### src/rtl/microwave_ctrl.sv
// rtl/microwave_ctrl.sv - microwave oven controller: keypad entry, cook countdown, pause, done beeper.
// Optional done beeper enabled by defining DONE_BEEP_EN.
module microwave_ctrl #(
    parameter int unsigned TICK_DIV   = 50000000,
    parameter int unsigned BEEP_TICKS = 3
) (
    input  logic       clk,
    input  logic       clrn,
    input  logic       key_valid,
    input  logic [3:0] key_data,
    input  logic       start,
    input  logic       stop,
    input  logic       door_closed,
    input  logic       timer_zero,
    output logic       timer_loadn,
    output logic       timer_clrn,
    output logic       timer_en,
    output logic [3:0] timer_data,
    output logic       mag_on,
    output logic       beep,
    output logic [2:0] state
);

    typedef enum logic [2:0] {
        S_IDLE  = 3'd0,
        S_ENTRY = 3'd1,
        S_COOK  = 3'd2,
        S_PAUSE = 3'd3,
        S_DONE  = 3'd4
    } state_t;

    localparam int unsigned PW = (TICK_DIV > 1) ? $clog2(TICK_DIV) : 1;
    localparam logic [PW-1:0] PRESC_LAST = PW'(TICK_DIV - 1);

    state_t        st;
    logic [PW-1:0] presc;
    logic [1:0]    digits;

    logic start_ok;
    logic key_ok;

    assign start_ok = start && door_closed && !timer_zero;
    assign key_ok   = key_valid && (key_data <= 4'd9) && (digits != 2'd3);
    assign state    = st;

`ifdef DONE_BEEP_EN
    localparam int unsigned BEEP_CYCLES = BEEP_TICKS * TICK_DIV;
    localparam int unsigned BW = (BEEP_CYCLES > 1) ? $clog2(BEEP_CYCLES) : 1;
    localparam logic [BW-1:0] BEEP_LAST = BW'(BEEP_CYCLES - 1);

    logic [BW-1:0] beep_cnt;
    logic          beep_r;

    assign beep = beep_r;
`else
    // Always 0 for legal BEEP_TICKS; the parameter only matters with the beeper built in.
    assign beep = (BEEP_TICKS < 1);
`endif

    always_ff @(posedge clk or negedge clrn) begin
        if (!clrn) begin
            st          <= S_IDLE;
            presc       <= '0;
            digits      <= '0;
            timer_loadn <= 1'b1;
            timer_clrn  <= 1'b1;
            timer_en    <= 1'b0;
            timer_data  <= 4'd0;
            mag_on      <= 1'b0;
`ifdef DONE_BEEP_EN
            beep_r      <= 1'b0;
            beep_cnt    <= '0;
`endif
        end else begin
            timer_loadn <= 1'b1;
            timer_clrn  <= 1'b1;
            timer_en    <= 1'b0;
            mag_on      <= 1'b0;

            case (st)
                S_IDLE, S_ENTRY: begin
                    if (stop) begin
                        timer_clrn <= 1'b0;
                        digits     <= '0;
                        st         <= S_IDLE;
                    end else if (start_ok && st == S_ENTRY) begin
                        st     <= S_COOK;
                        presc  <= '0;
                        mag_on <= 1'b1;
                    end else if (key_ok) begin
                        timer_loadn <= 1'b0;
                        timer_data  <= key_data;
                        digits      <= digits + 2'd1;
                        st          <= S_ENTRY;
                    end
                end

                S_COOK: begin
                    // Exit checks come before the tick so no enable leaks out on the leaving edge.
                    if (timer_zero) begin
                        st     <= S_DONE;
                        digits <= '0;
`ifdef DONE_BEEP_EN
                        beep_r   <= 1'b1;
                        beep_cnt <= '0;
`endif
                    end else if (!door_closed || stop) begin
                        st <= S_PAUSE;
                    end else begin
                        mag_on <= 1'b1;
                        if (presc == PRESC_LAST) begin
                            presc    <= '0;
                            timer_en <= 1'b1;
                        end else begin
                            presc <= presc + PW'(1);
                        end
                    end
                end

                S_PAUSE: begin
                    if (stop) begin
                        timer_clrn <= 1'b0;
                        digits     <= '0;
                        st         <= S_IDLE;
                    end else if (start_ok) begin
                        st     <= S_COOK;
                        presc  <= '0;
                        mag_on <= 1'b1;
                    end
                end

                S_DONE: begin
                    digits <= '0;
`ifdef DONE_BEEP_EN
                    if (stop || key_valid || beep_cnt == BEEP_LAST) begin
                        beep_r <= 1'b0;
                        st     <= S_IDLE;
                    end else begin
                        beep_cnt <= beep_cnt + BW'(1);
                    end
`else
                    st <= S_IDLE;
`endif
                end

                default: st <= S_IDLE;
            endcase
        end
    end

endmodule

### config.mk
export PLATFORM = ihp-sg13g2
export DESIGN_NAME = microwave_ctrl
export DESIGN_NICKNAME = d
export VERILOG_FILES = /design/src/rtl/microwave_ctrl.sv
export SDC_FILE = /design/constraint.sdc
export NUM_CORES = 1
export LEC_CHECK = 0
export BUFFER_PORTS_ARGS = -buffer_cell sg13g2_buf_1
export CORE_MARGIN = 20
export CORE_UTILIZATION = 50
export CTS_BUF_LIST = sg13g2_buf_8
export DETAILED_ROUTE_END_ITERATION = 10
export PLACE_DENSITY = 0.7
export SETUP_SLACK_MARGIN = 0.05
export SLEW_MARGIN = 40
export SYNTH_ARGS = -nofsm -noshare
export SYNTH_HDL_FRONTEND = slang
export SYNTH_SLANG_ARGS = --single-unit
### constraint.sdc
create_clock -name clk -period 1.35 [get_ports clk]
set_clock_uncertainty 0.05 [all_clocks]
set_input_delay 0.0675 -clock clk [delete_from_list [all_inputs] [get_ports clk]]
set_output_delay 0.0675 -clock clk [all_outputs]
set_load 0.05 [all_outputs]
Word level (Yosys, flattened, before mapping)
Cells that the tools add are included.

storage, ports and cells
  bits in registers = 39
  input port bits = 11
  output and inout port bits = 12
  word-level logic and storage cells = 88

cells by class
  add/subtract/negate cells = 2
  $lt $le $gt $ge = 1
  equality and inequality tests = 19
  mux-type cells = 39
  bitwise gates (word level) = 2
  reduce and logical (&&, ||, !) cells = 17

operator list
  operator                                                count
  two-way mux 26 bit                                      7
  case mux 26 bit (3 select lines)                        1
  adder 26 x 1 -> 26 bit (second input constant)          1
  equality test 26 bit (second input constant)            1
  two-way mux 3 bit                                       7
  inequality test 2 bit (second input constant)           9
  two-way mux 1 bit                                       16
  inequality test 3 bit (second input constant)           4
  two-way mux 2 bit                                       5
  case mux 3 bit (3 select lines)                         1
  case mux 2 bit (4 select lines)                         1
  AND reduction 7 bit                                     1
  equality test 3 x 2 -> 1 bit (second input constant)    2
  logical AND 1 bit                                       5
  AND reduction 5 bit                                     1
  less-or-equal comparator 4 bit (second input constant)  1
  inequality test 4 bit (second input constant)           1
  AND reduction 4 bit                                     1
  nonzero test 4 bit                                      1
  equality test 3 x 1 -> 1 bit (second input constant)    1
  equality test 3 bit (second input constant)             1
  zero test 3 bit                                         1
  case mux 1 bit (3 select lines)                         1
  AND reduction 3 bit                                     1
  other kinds (7)                                         9

Logic depth before layout (Yosys ltp)
Gate-level depths: netlist (run 1).

  depth in word-level cells = 7
  mapped depth = 8

Worst setup path after synthesis (run 1)
Ideal clock, no wire load.

  kind = register to register
  from = register st[1], in the netlist state[1]
  to = register presc[10]
  setup time = 0.129 ns
  arrival = 1.199 ns
  data required time = 1.171 ns
  path slack = -0.027 ns
  cell stages (with the launch flop) = 7
  buffers on the path = 2
  clock period less this slack = 1.377 ns
  cell sequence = dfrbpq_1 nor2b_2 and4_1 buf_4 buf_1 nand3_1 o21ai_1

on the way
  word-level cells in the longest chain between the ends = 4
  elaborated cells on any way between the ends = 15

ends and longest elaborated chain
  what                                                                          line    RTL
  start, declared                                                               35      state_t st;
  start signal, assigned                                                        62      st <= S_IDLE;
  start signal, assigned                                                        85      st <= S_IDLE;
  start signal, assigned                                                        87      st <= S_COOK;
  equality test 3 x 1 -> 1 bit or zero test 3 bit (tied branches)               80, 86
  OR reduction 2 bit or logical AND 1 bit (tied branches)                       80, 86
  inequality test 2 bit (no source line) or nonzero test 3 bit (tied branches)  --
  AND reduction 7 bit (no source line)                                          --
  end signal, assigned                                                          115     presc <= presc + PW'(1);
  end, declared                                                                 36      logic [PW-1:0] presc;

Parallel ways exist; a longest one is shown, timed or not.
A chain may end at the register's enable or synchronous reset.

Final worst setup path (run 1)
  from = register presc[3]
  to = register presc[15]

on the way
  word-level cells in the longest chain between the ends = 5
  elaborated cells on any way between the ends = 6

ends and longest elaborated chain
  what                                                            line      RTL
  adder 26 x 1 -> 26 bit or equality test 26 bit (tied branches)  115, 111
  two-way mux 26 bit *                                            111       if (presc == PRESC_LAST) begin
  two-way mux 26 bit *                                            107       end else if (!door_closed || stop) begin
  two-way mux 26 bit *                                            100       if (timer_zero) begin
  case mux 26 bit (3 select lines) *                              80        case (st)

Every way passes the cells marked *; elsewhere a longest branch is shown, timed or not. The select of a mux whose other input is x is not followed.

==> run summary, run 1 <==
Status: complete, no violations
Worst Path Required: 1.34 ns
Share of layout cells above drive strength 1: 9.94%
Setup Viol. Count Final: 0
CTS tree: built
Synth warnings: 1
Initial Util: 52.2%
First-pass GRT wire length: 12.9 mm
Number of global-route vias before repair: 2221
Cell Area, Placed: 0.00443 mm^2
CP Capture Type: register
#FFs+latches synth: 39
CP max FO: 6
DR vias/cell: 6.24
Final min period: 1.27 ns
I/O pin cnt: 23
R2r setup slk: 0.08 ns
Antenna-violating nets left: 0
Register area share after synthesis: 46.7%
Post-route insts no fill: 352
CP startpoint: presc[3]
Syn Area/Cell: 15.3 um^2
Final Core Density: 61.8%
CP peak stage delay: 0.22 ns
Total CTS buffers: 9
Critical Path AT: 1.26 ns
Htree depth: 3
Critical Path Sink: presc[15]
Peak VDD IR: 3.62 mV
Total gr overflow: 0
Crit path depth: 7
RSZ-0062 raised after global routing: true
DR WL/cell: 22.1 um
IO buf count: 21
Delay-heaviest family, CP: simple AND/OR/NAND/NOR gates
DR iter-0 viols: 130
N_diodes: 0
# clock sinks: 39
Fin nets: 358
Fmax: 0.789 GHz
Die area: 0.0170 mm^2
RR Endpoint: presc[15]
Core box area: 0.00785 mm^2
Startpoint Class: register
Buffers & Inverters on Critical Path: 2
CTS max path bufs: 2
Synth cell count leaders: dfrbpq_1, nand2_1, o21ai_1, nand3_1, nor2_1
Final WL: 7.76 mm
Area share of the largest cell type after synthesis: 46.7%
Clock transition at path regs: 0.03 ns
Clk root buf: buf_8
Die width: 131 um
Leakage: 210 nW
Max-fanout violation count: 0
Drt pass-1 iters: 4
N_taps: 0
Finished layout cell area: 0.00485 mm^2
Distinct cells, synth: 31
Max stage delay cell, worst path: nor4_2
Ratio of final minimum period to clock period: 93.9%
Row count: 23
Vias post-DR: 2197
Min-Delay Path Class: input pin to register
Placed Cells: 318
PwrDens: 618 mW/mm^2
Pin count of the biggest net entering global routing: 9
Slew HR: 90.3%
Area growth syn-to-layout: 18.5%
Largest cells by area after synthesis: dfrbpq_1, o21ai_1, nand3_1
DP HPWL: 5.78 mm
Gp weighted congestion: 0.490
Critical-path cell list: nand3_1 > nor4_2 > buf_2 > buf_2 > nand4_1 > nand4_1 > nand3_1
Fin. max-slew vios: 0
Initial antenna violation count: 0
Clock latency on the worst-skew pair: 0.17 ns
Hold Path Stages: 2
Die H: 131 um
R2r worst-path depth: 7
Worst setup path class: register to register
Post-route DRC: 0
Gr usage total: 6.51%
Primary FF master, synth: dfrbpq_1
Cts hold-fix bufs: 0
Mapped Nets: 279
R2r startpoint: presc[3]
Mapped Area: 0.00410 mm^2
Most frequent cell after synthesis: dfrbpq_1
Worst-margin pin slew: 0.243 ns
Max-cap viol count: 0
Syn Inst Count: 268
Total power: 3.00 mW
Final TNS setup: 0 ns
Final hold vios: 0
Area leader, netlist: dfrbpq_1
registers in the layout (all words and copies together) (netlist names):
name and count:
timer_loadn 1, timer_en 1, timer_clrn 1, timer_data 4
presc 26, mag_on 1, digits 2, state 3
power breakdown:
part | switching (mW) | internal, mW
registers | 0.0817 | 1.76
clock network | 0.316 | 0.505
logic | 0.213 | 0.120
total | 0.610 | 2.39
placed cells by master, fill, tap and decap left out:
cell,Yosys,layout
nand4_1,18,18
nand2_1,30,29
nand3_1,27,27
a21oi_2,0,1
nor2b_1,3,3
nor4_2,1,2
a21oi_1,13,12
or4_1,4,4
nor3_1,2,2
tielo,1,1
or3_1,1,1
buf_1,8,78
and3_2,0,1
nand2b_1,8,8
a21o_1,2,2
inv_1,14,21
and4_1,4,4
dfrbpq_2,0,11
nor2_1,19,18
a22oi_1,4,4
nor3_2,1,1
mux2_1,5,5
nor4_1,4,3
nor2b_2,1,1
buf_2,3,6
o21ai_1,30,30
nand2_2,0,1
and3_1,6,5
buf_8,1,10
or2_1,1,1
dfrbpq_1,39,28
nand3b_1,5,5
a221oi_1,2,2
nor2_2,0,1
and2_1,6,6
worst reg2reg max path, delay by kind of cell (launching register included):
kind,cells,stage delay (ns)
flip-flops,1,0.19
buffers and inverters,2,0.26
AND/OR/NAND/NOR,5,0.65
how the worst min path moves through the flow:
stage,startpoint,to,slack (ns)
floorplan,timer_zero,state[2],0.10
global placement,key_data[0],timer_data[0],0.21
detailed placement,key_data[0],timer_data[0],0.21
CTS,key_data[0],timer_data[0],0.03
global route,key_data[0],timer_data[0],0.03
finish,key_data[0],timer_data[0],0.04
cell families (layout without fill, tap and decap cells):
family                 after synthesis  after routing  synth area share [%]
AND/OR/NAND/NOR                    141            141                  32.7
AO/OA/AOI/OAI                       51             51                  11.9
flip-flops                          39             39                  46.7
buffers and inverters               31            115                  6.29
multiplexers                         5              5                  2.22
other                                1              1                 0.177
final cells by class:
cell class                      count  area, um^2
Fill cell                         419        2990
Sequential cell                    39        1930
Timing Repair Buffer               85         644
Clock inverter                      7        38.1
Inverter                           14        76.2
Multi-Input combinational cell    197        1940
Clock buffer                        9         212
Tie cell                            1        7.26
layer usage:
layer | part of all wire [%] | track usage, % | vias up | wire length [um]
Metal1 | - | - | 1149 | -
Metal2 | 53 | 16.2 | 1011 | 4090
Metal3 | 45 | 10.5 | 37 | 3510
Metal4 | 2.1 | 0 | 0 | 164
Metal5 | 0 | 0 | - | 0
metrics by stage:
stage | worst slack [ns] | hold WS [ns]
floorplan | 0.0727 | 0.104
finish | 0.0827 | 0.0356
global placement | 0.0688 | 0.206
CTS | 0.0542 | 0.0262
global route | -0.0156 | 0.0259
detailed placement | 0.0445 | 0.211
what timing repair did:
action                                  4_1_cts  5_1_grt
endpoints found under the setup margin        2       16
pin swaps                                     3       17
resized for setup                             2       15
setup buffers                                 6       13
Note: power is estimated with default switching activity, not from simulation.
==> run 2, diff against run 1 <==
RECOVER_POWER = 100   (was default)
==> run summary, run 2 (same netlist as run 1, synthesis figures left out) <==
Initial antenna violation count: 0
Startpoint Class: register
Htree depth: 3
N_taps: 0
Int Pwr: 2.39 mW
Final TNS setup: 0 ns
CTS tree: built
Max FFs per register: 26
Number of global-route vias before repair: 2221
CP Capture Type: register
Max-fanout violation count: 0
Fin nets: 358
CP max FO: 6
Largest reg by FF count: presc
Sequential power share: 61.5%
DR iter-0 viols: 135
Max-cap viol count: 0
Total gr overflow: 0
Share of layout cells above drive strength 1: 9.09%
Die area: 0.0170 mm^2
First-pass GRT wire length: 12.9 mm
Total CTS buffers: 9
Min-Delay Path Class: input pin to register
Area growth syn-to-layout: 18.3%
Setup Viol. Count Final: 0
DP HPWL: 5.78 mm
Hold_ws: 0.0355 ns
Die H: 131 um
Dpl ws: 0.0445 ns
Final min period: 1.27 ns
Vias post-DR: 2196
Placed Cells: 318
RSZ-0062 raised after global routing: true
Total power: 3.00 mW
Clock latency on the worst-skew pair: 0.17 ns
Most common cell after layout, fill and taps aside: buf_1
Post-route DRC: 0
CTS max path bufs: 2
Status: complete, no violations
Finished layout cell area: 0.00484 mm^2
Sw power: 0.610 mW
Clock transition at path regs: 0.03 ns
DR vias/cell: 6.24
# clock sinks: 39
Worst setup path class: register to register
Antenna-violating nets left: 0
Commonest cells after routing, fill and taps aside: buf_1, o21ai_1, nand2_1, dfrbpq_1, nand3_1
Core box area: 0.00785 mm^2
PwrDens: 618 mW/mm^2
Clock network fraction of total power: 27.4%
Worst Path Required: 1.34 ns
Post-route insts no fill: 352
Row count: 23
Logic pwr share: 11.1%
Clk root buf: buf_8
Worst Setup Slack, final: 0.0829 ns
Final WL: 7.76 mm
Final Core Density: 61.7%
Layout filler cell count: 421
Pin count of the biggest net entering global routing: 9
Fmax: 0.789 GHz
Worst-margin pin slew: 0.243 ns
DR WL/cell: 22.0 um
Gr usage total: 6.51%
Leakage: 210 nW
Die width: 131 um
I/O pin cnt: 23
Final hold vios: 0
Gp weighted congestion: 0.490
Critical Path AT: 1.26 ns
Peak VDD IR: 3.62 mV
N_diodes: 0
Drt pass-1 iters: 4
Cell Area, Placed: 0.00443 mm^2
Fin. max-slew vios: 0
Slew HR: 90.3%
Ratio of final minimum period to clock period: 93.9%
Initial Util: 52.2%
IO buf count: 21
Sw Ratio: 20.4%
==> run 2: worst max-delay path, cell delays in order (launching register included) <==
cell	delay, ns
dfrbpq_1	0.19
nand3_1	0.14
nor4_2	0.22
buf_2	0.16
buf_2	0.10
nand4_1	0.12
nand4_1	0.08
nand3_1	0.09
==> run 2: final timing paths <==
kind                       slack, ns  cells past startpoint       endpoint        start
hold / removal                  0.04                      2  timer_data[0]  key_data[0]
setup / recovery                0.08                      7      presc[15]     presc[3]
max in group asynchronous       0.75                      2      presc[16]         clrn
setup reg to reg                0.08                      7      presc[15]     presc[3]
hold reg to reg                 0.26                      1      presc[11]    presc[11]
min in group asynchronous       0.20                      1  timer_data[1]         clrn
==> run 2: timing repair <==
action / in CTS / in global routing
setup buffers: 6 / 13
cloned: 0 / 0
resized for setup: 2 / 15
pin swaps: 3 / 17
endpoints found under the setup margin: 2 / 16
hold buffers: 0 / 0
==> run 2: layout make-up <==
class | count | area, um^2 | share of cell area (%)
repair buffers | 85 | 642 | 13.3
tie cells | 1 | 7.26 | 0.150
flip-flops and latches | 39 | 1930 | 39.8
multi-input cells | 197 | 1940 | 40.0
clock buffers | 9 | 212 | 4.38
clock inverters | 7 | 38.1 | 0.787
inverters | 14 | 76.2 | 1.57
==> run 2: power groups by stage <==
stage / Combinational (mW) / Sequential, mW / Clock, mW
global placement: 0.329 / 1.85 / 0
floorplan: 0.173 / 1.90 / 0
detailed placement: 0.333 / 1.85 / 0
global route: 0.369 / 1.86 / 0.886
CTS: 0.335 / 1.84 / 0.840
finish: 0.333 / 1.84 / 0.820
==> run 2: routing by layer <==
metal | part of all wire, % | wire length (um) | GRT usage [%] | up-vias
Metal5 | 0 | 0 | 0 | -
Metal4 | 2.0 | 159 | 0 | 0
Metal3 | 45 | 3510 | 10.5 | 40
Metal2 | 53 | 4100 | 16.2 | 1007
Metal1 | - | - | - | 1149
==> run 3, diff against run 2 <==
CORE_ASPECT_RATIO = 0.75   (was default)
==> run summary, run 3 (same netlist as run 1, synthesis figures left out) <==
Die width: 145 um
Worst Setup Slack, final: 0.0531 ns
Clk root buf: buf_8
CTS max path bufs: 2
Cts hold-fix bufs: 0
Area growth syn-to-layout: 16.8%
DP HPWL: 5.69 mm
Initial antenna violation count: 0
Peak VDD IR: 8.96 mV
Final min period: 1.30 ns
Number of global-route vias before repair: 2080
Share of layout cells above drive strength 1: 10.0%
Int Pwr: 2.39 mW
Ratio of final minimum period to clock period: 96.1%
Die area: 0.0171 mm^2
Antenna-violating nets left: 0
IO buf count: 21
Vias post-DR: 2149
Initial Util: 52.0%
Max-fanout violation count: 0
Hold_ws: 0.0305 ns
Clock transition at path regs: 0.03 ns
Area occupied by multi-input gates: 0.00193 mm^2
RSZ-0062 raised after global routing: true
CP Capture Type: register
Clock network fraction of total power: 27.5%
Register area: 0.00192 mm^2
Logic pwr share: 11.3%
CTS tree: built
PwrDens: 630 mW/mm^2
N_taps: 0
Drt pass-1 iters: 4
Commonest cells after routing, fill and taps aside: buf_1, dfrbpq_1, nand2_1, o21ai_1, nand3_1
Htree depth: 3
Worst setup path class: register to register
Placed Cells: 310
N_diodes: 0
Max-cap viol count: 0
Layout filler cell count: 413
DR iter-0 viols: 110
Slew HR: 89.5%
Fmax: 0.771 GHz
Gr usage total: 6.51%
Critical Path AT: 1.30 ns
Fin. max-slew vios: 0
Dpl ws: 0.0251 ns
Post-route insts no fill: 339
Post-route DRC: 0
Gp weighted congestion: 0.476
Sw power: 0.624 mW
Max FFs per register: 26
Sequential power share: 61.2%
Final hold vios: 0
Worst Path Required: 1.35 ns
# clock sinks: 39
Worst-margin pin slew: 0.264 ns
First-pass GRT wire length: 12.6 mm
Setup Viol. Count Final: 0
Status: complete, no violations
Startpoint Class: register
Final Core Density: 60.8%
Fin nets: 345
Min-Delay Path Class: input pin to register
Total CTS buffers: 9
Final WL: 7.78 mm
DR vias/cell: 6.34
Largest reg by FF count: presc
Core box area: 0.00787 mm^2
CP max FO: 8
Die H: 118 um
Total gr overflow: 0
Most common cell after layout, fill and taps aside: buf_1
I/O pin cnt: 23
Pin count of the biggest net entering global routing: 9
Sw Ratio: 20.7%
Clock latency on the worst-skew pair: 0.18 ns
DR WL/cell: 22.9 um
Row count: 20
Leakage: 218 nW
## run 3: repair_timing
action | CTS | global route
resized for setup | 1 | 17
pin swaps | 1 | 20
gates cloned | 0 | 0
setup buffers | 1 | 12
setup endpoints to repair | 8 | 20
## run 3: final timing paths
check,startpoint,end,slack (ns),depth (start not counted)
worst max-delay path,presc[2],presc[21],0.05,8
worst min-delay path,key_data[0],timer_data[0],0.03,2
worst max register to register,presc[2],presc[21],0.05,8
worst min register to register,presc[4],presc[4],0.26,1
max in group asynchronous,clrn,timer_data[0],0.55,3
min in group asynchronous,clrn,presc[17],0.18,1
## run 3: power groups by stage
stage	combinational (mW)	sequential [mW]	clock [mW]
final	0.341	1.85	0.830
after global routing	0.378	1.86	0.884
after CTS	0.338	1.84	0.841
after detailed placement	0.337	1.85	0
after global placement	0.332	1.85	0
after floorplan	0.173	1.90	0
## run 3: through the flow
stage          setup TNS [ns]  power (mW)  cell area (um^2)
6_report                    0        3.02              4780
5_1_grt                -0.181        3.12              4780
4_1_cts                     0        3.02              4650
3_5_place_dp                0        2.19              4380
3_3_place_gp                0        2.18              4380
2_1_floorplan               0        2.07              4100
## run 3: worst max-delay path, stage by stage, from the launching register on
cell and delay (ns):
dfrbpq_2 0.20, nand3_1 0.10, buf_4 0.10, nor4_2 0.17
buf_2 0.16, buf_1 0.09, nand3_1 0.08, or3_1 0.15
a22oi_1 0.08
## run 3: area by class of cell
type                       count  area share (%)
multi-input combinational    197            40.4
clock buffer                   9            4.44
clock inverter                 7           0.796
timing repair buffer          72            12.4
tie                            1           0.152
sequential                    39            40.2
inverter                      14            1.63
## run 3: layer usage
layer,global-route usage (%),vias up,wire [um]
Metal2,15.5,976,3950
Metal4,0,2,142
Metal3,11.1,44,3680
Metal1,-,1127,-
Metal5,0,-,3
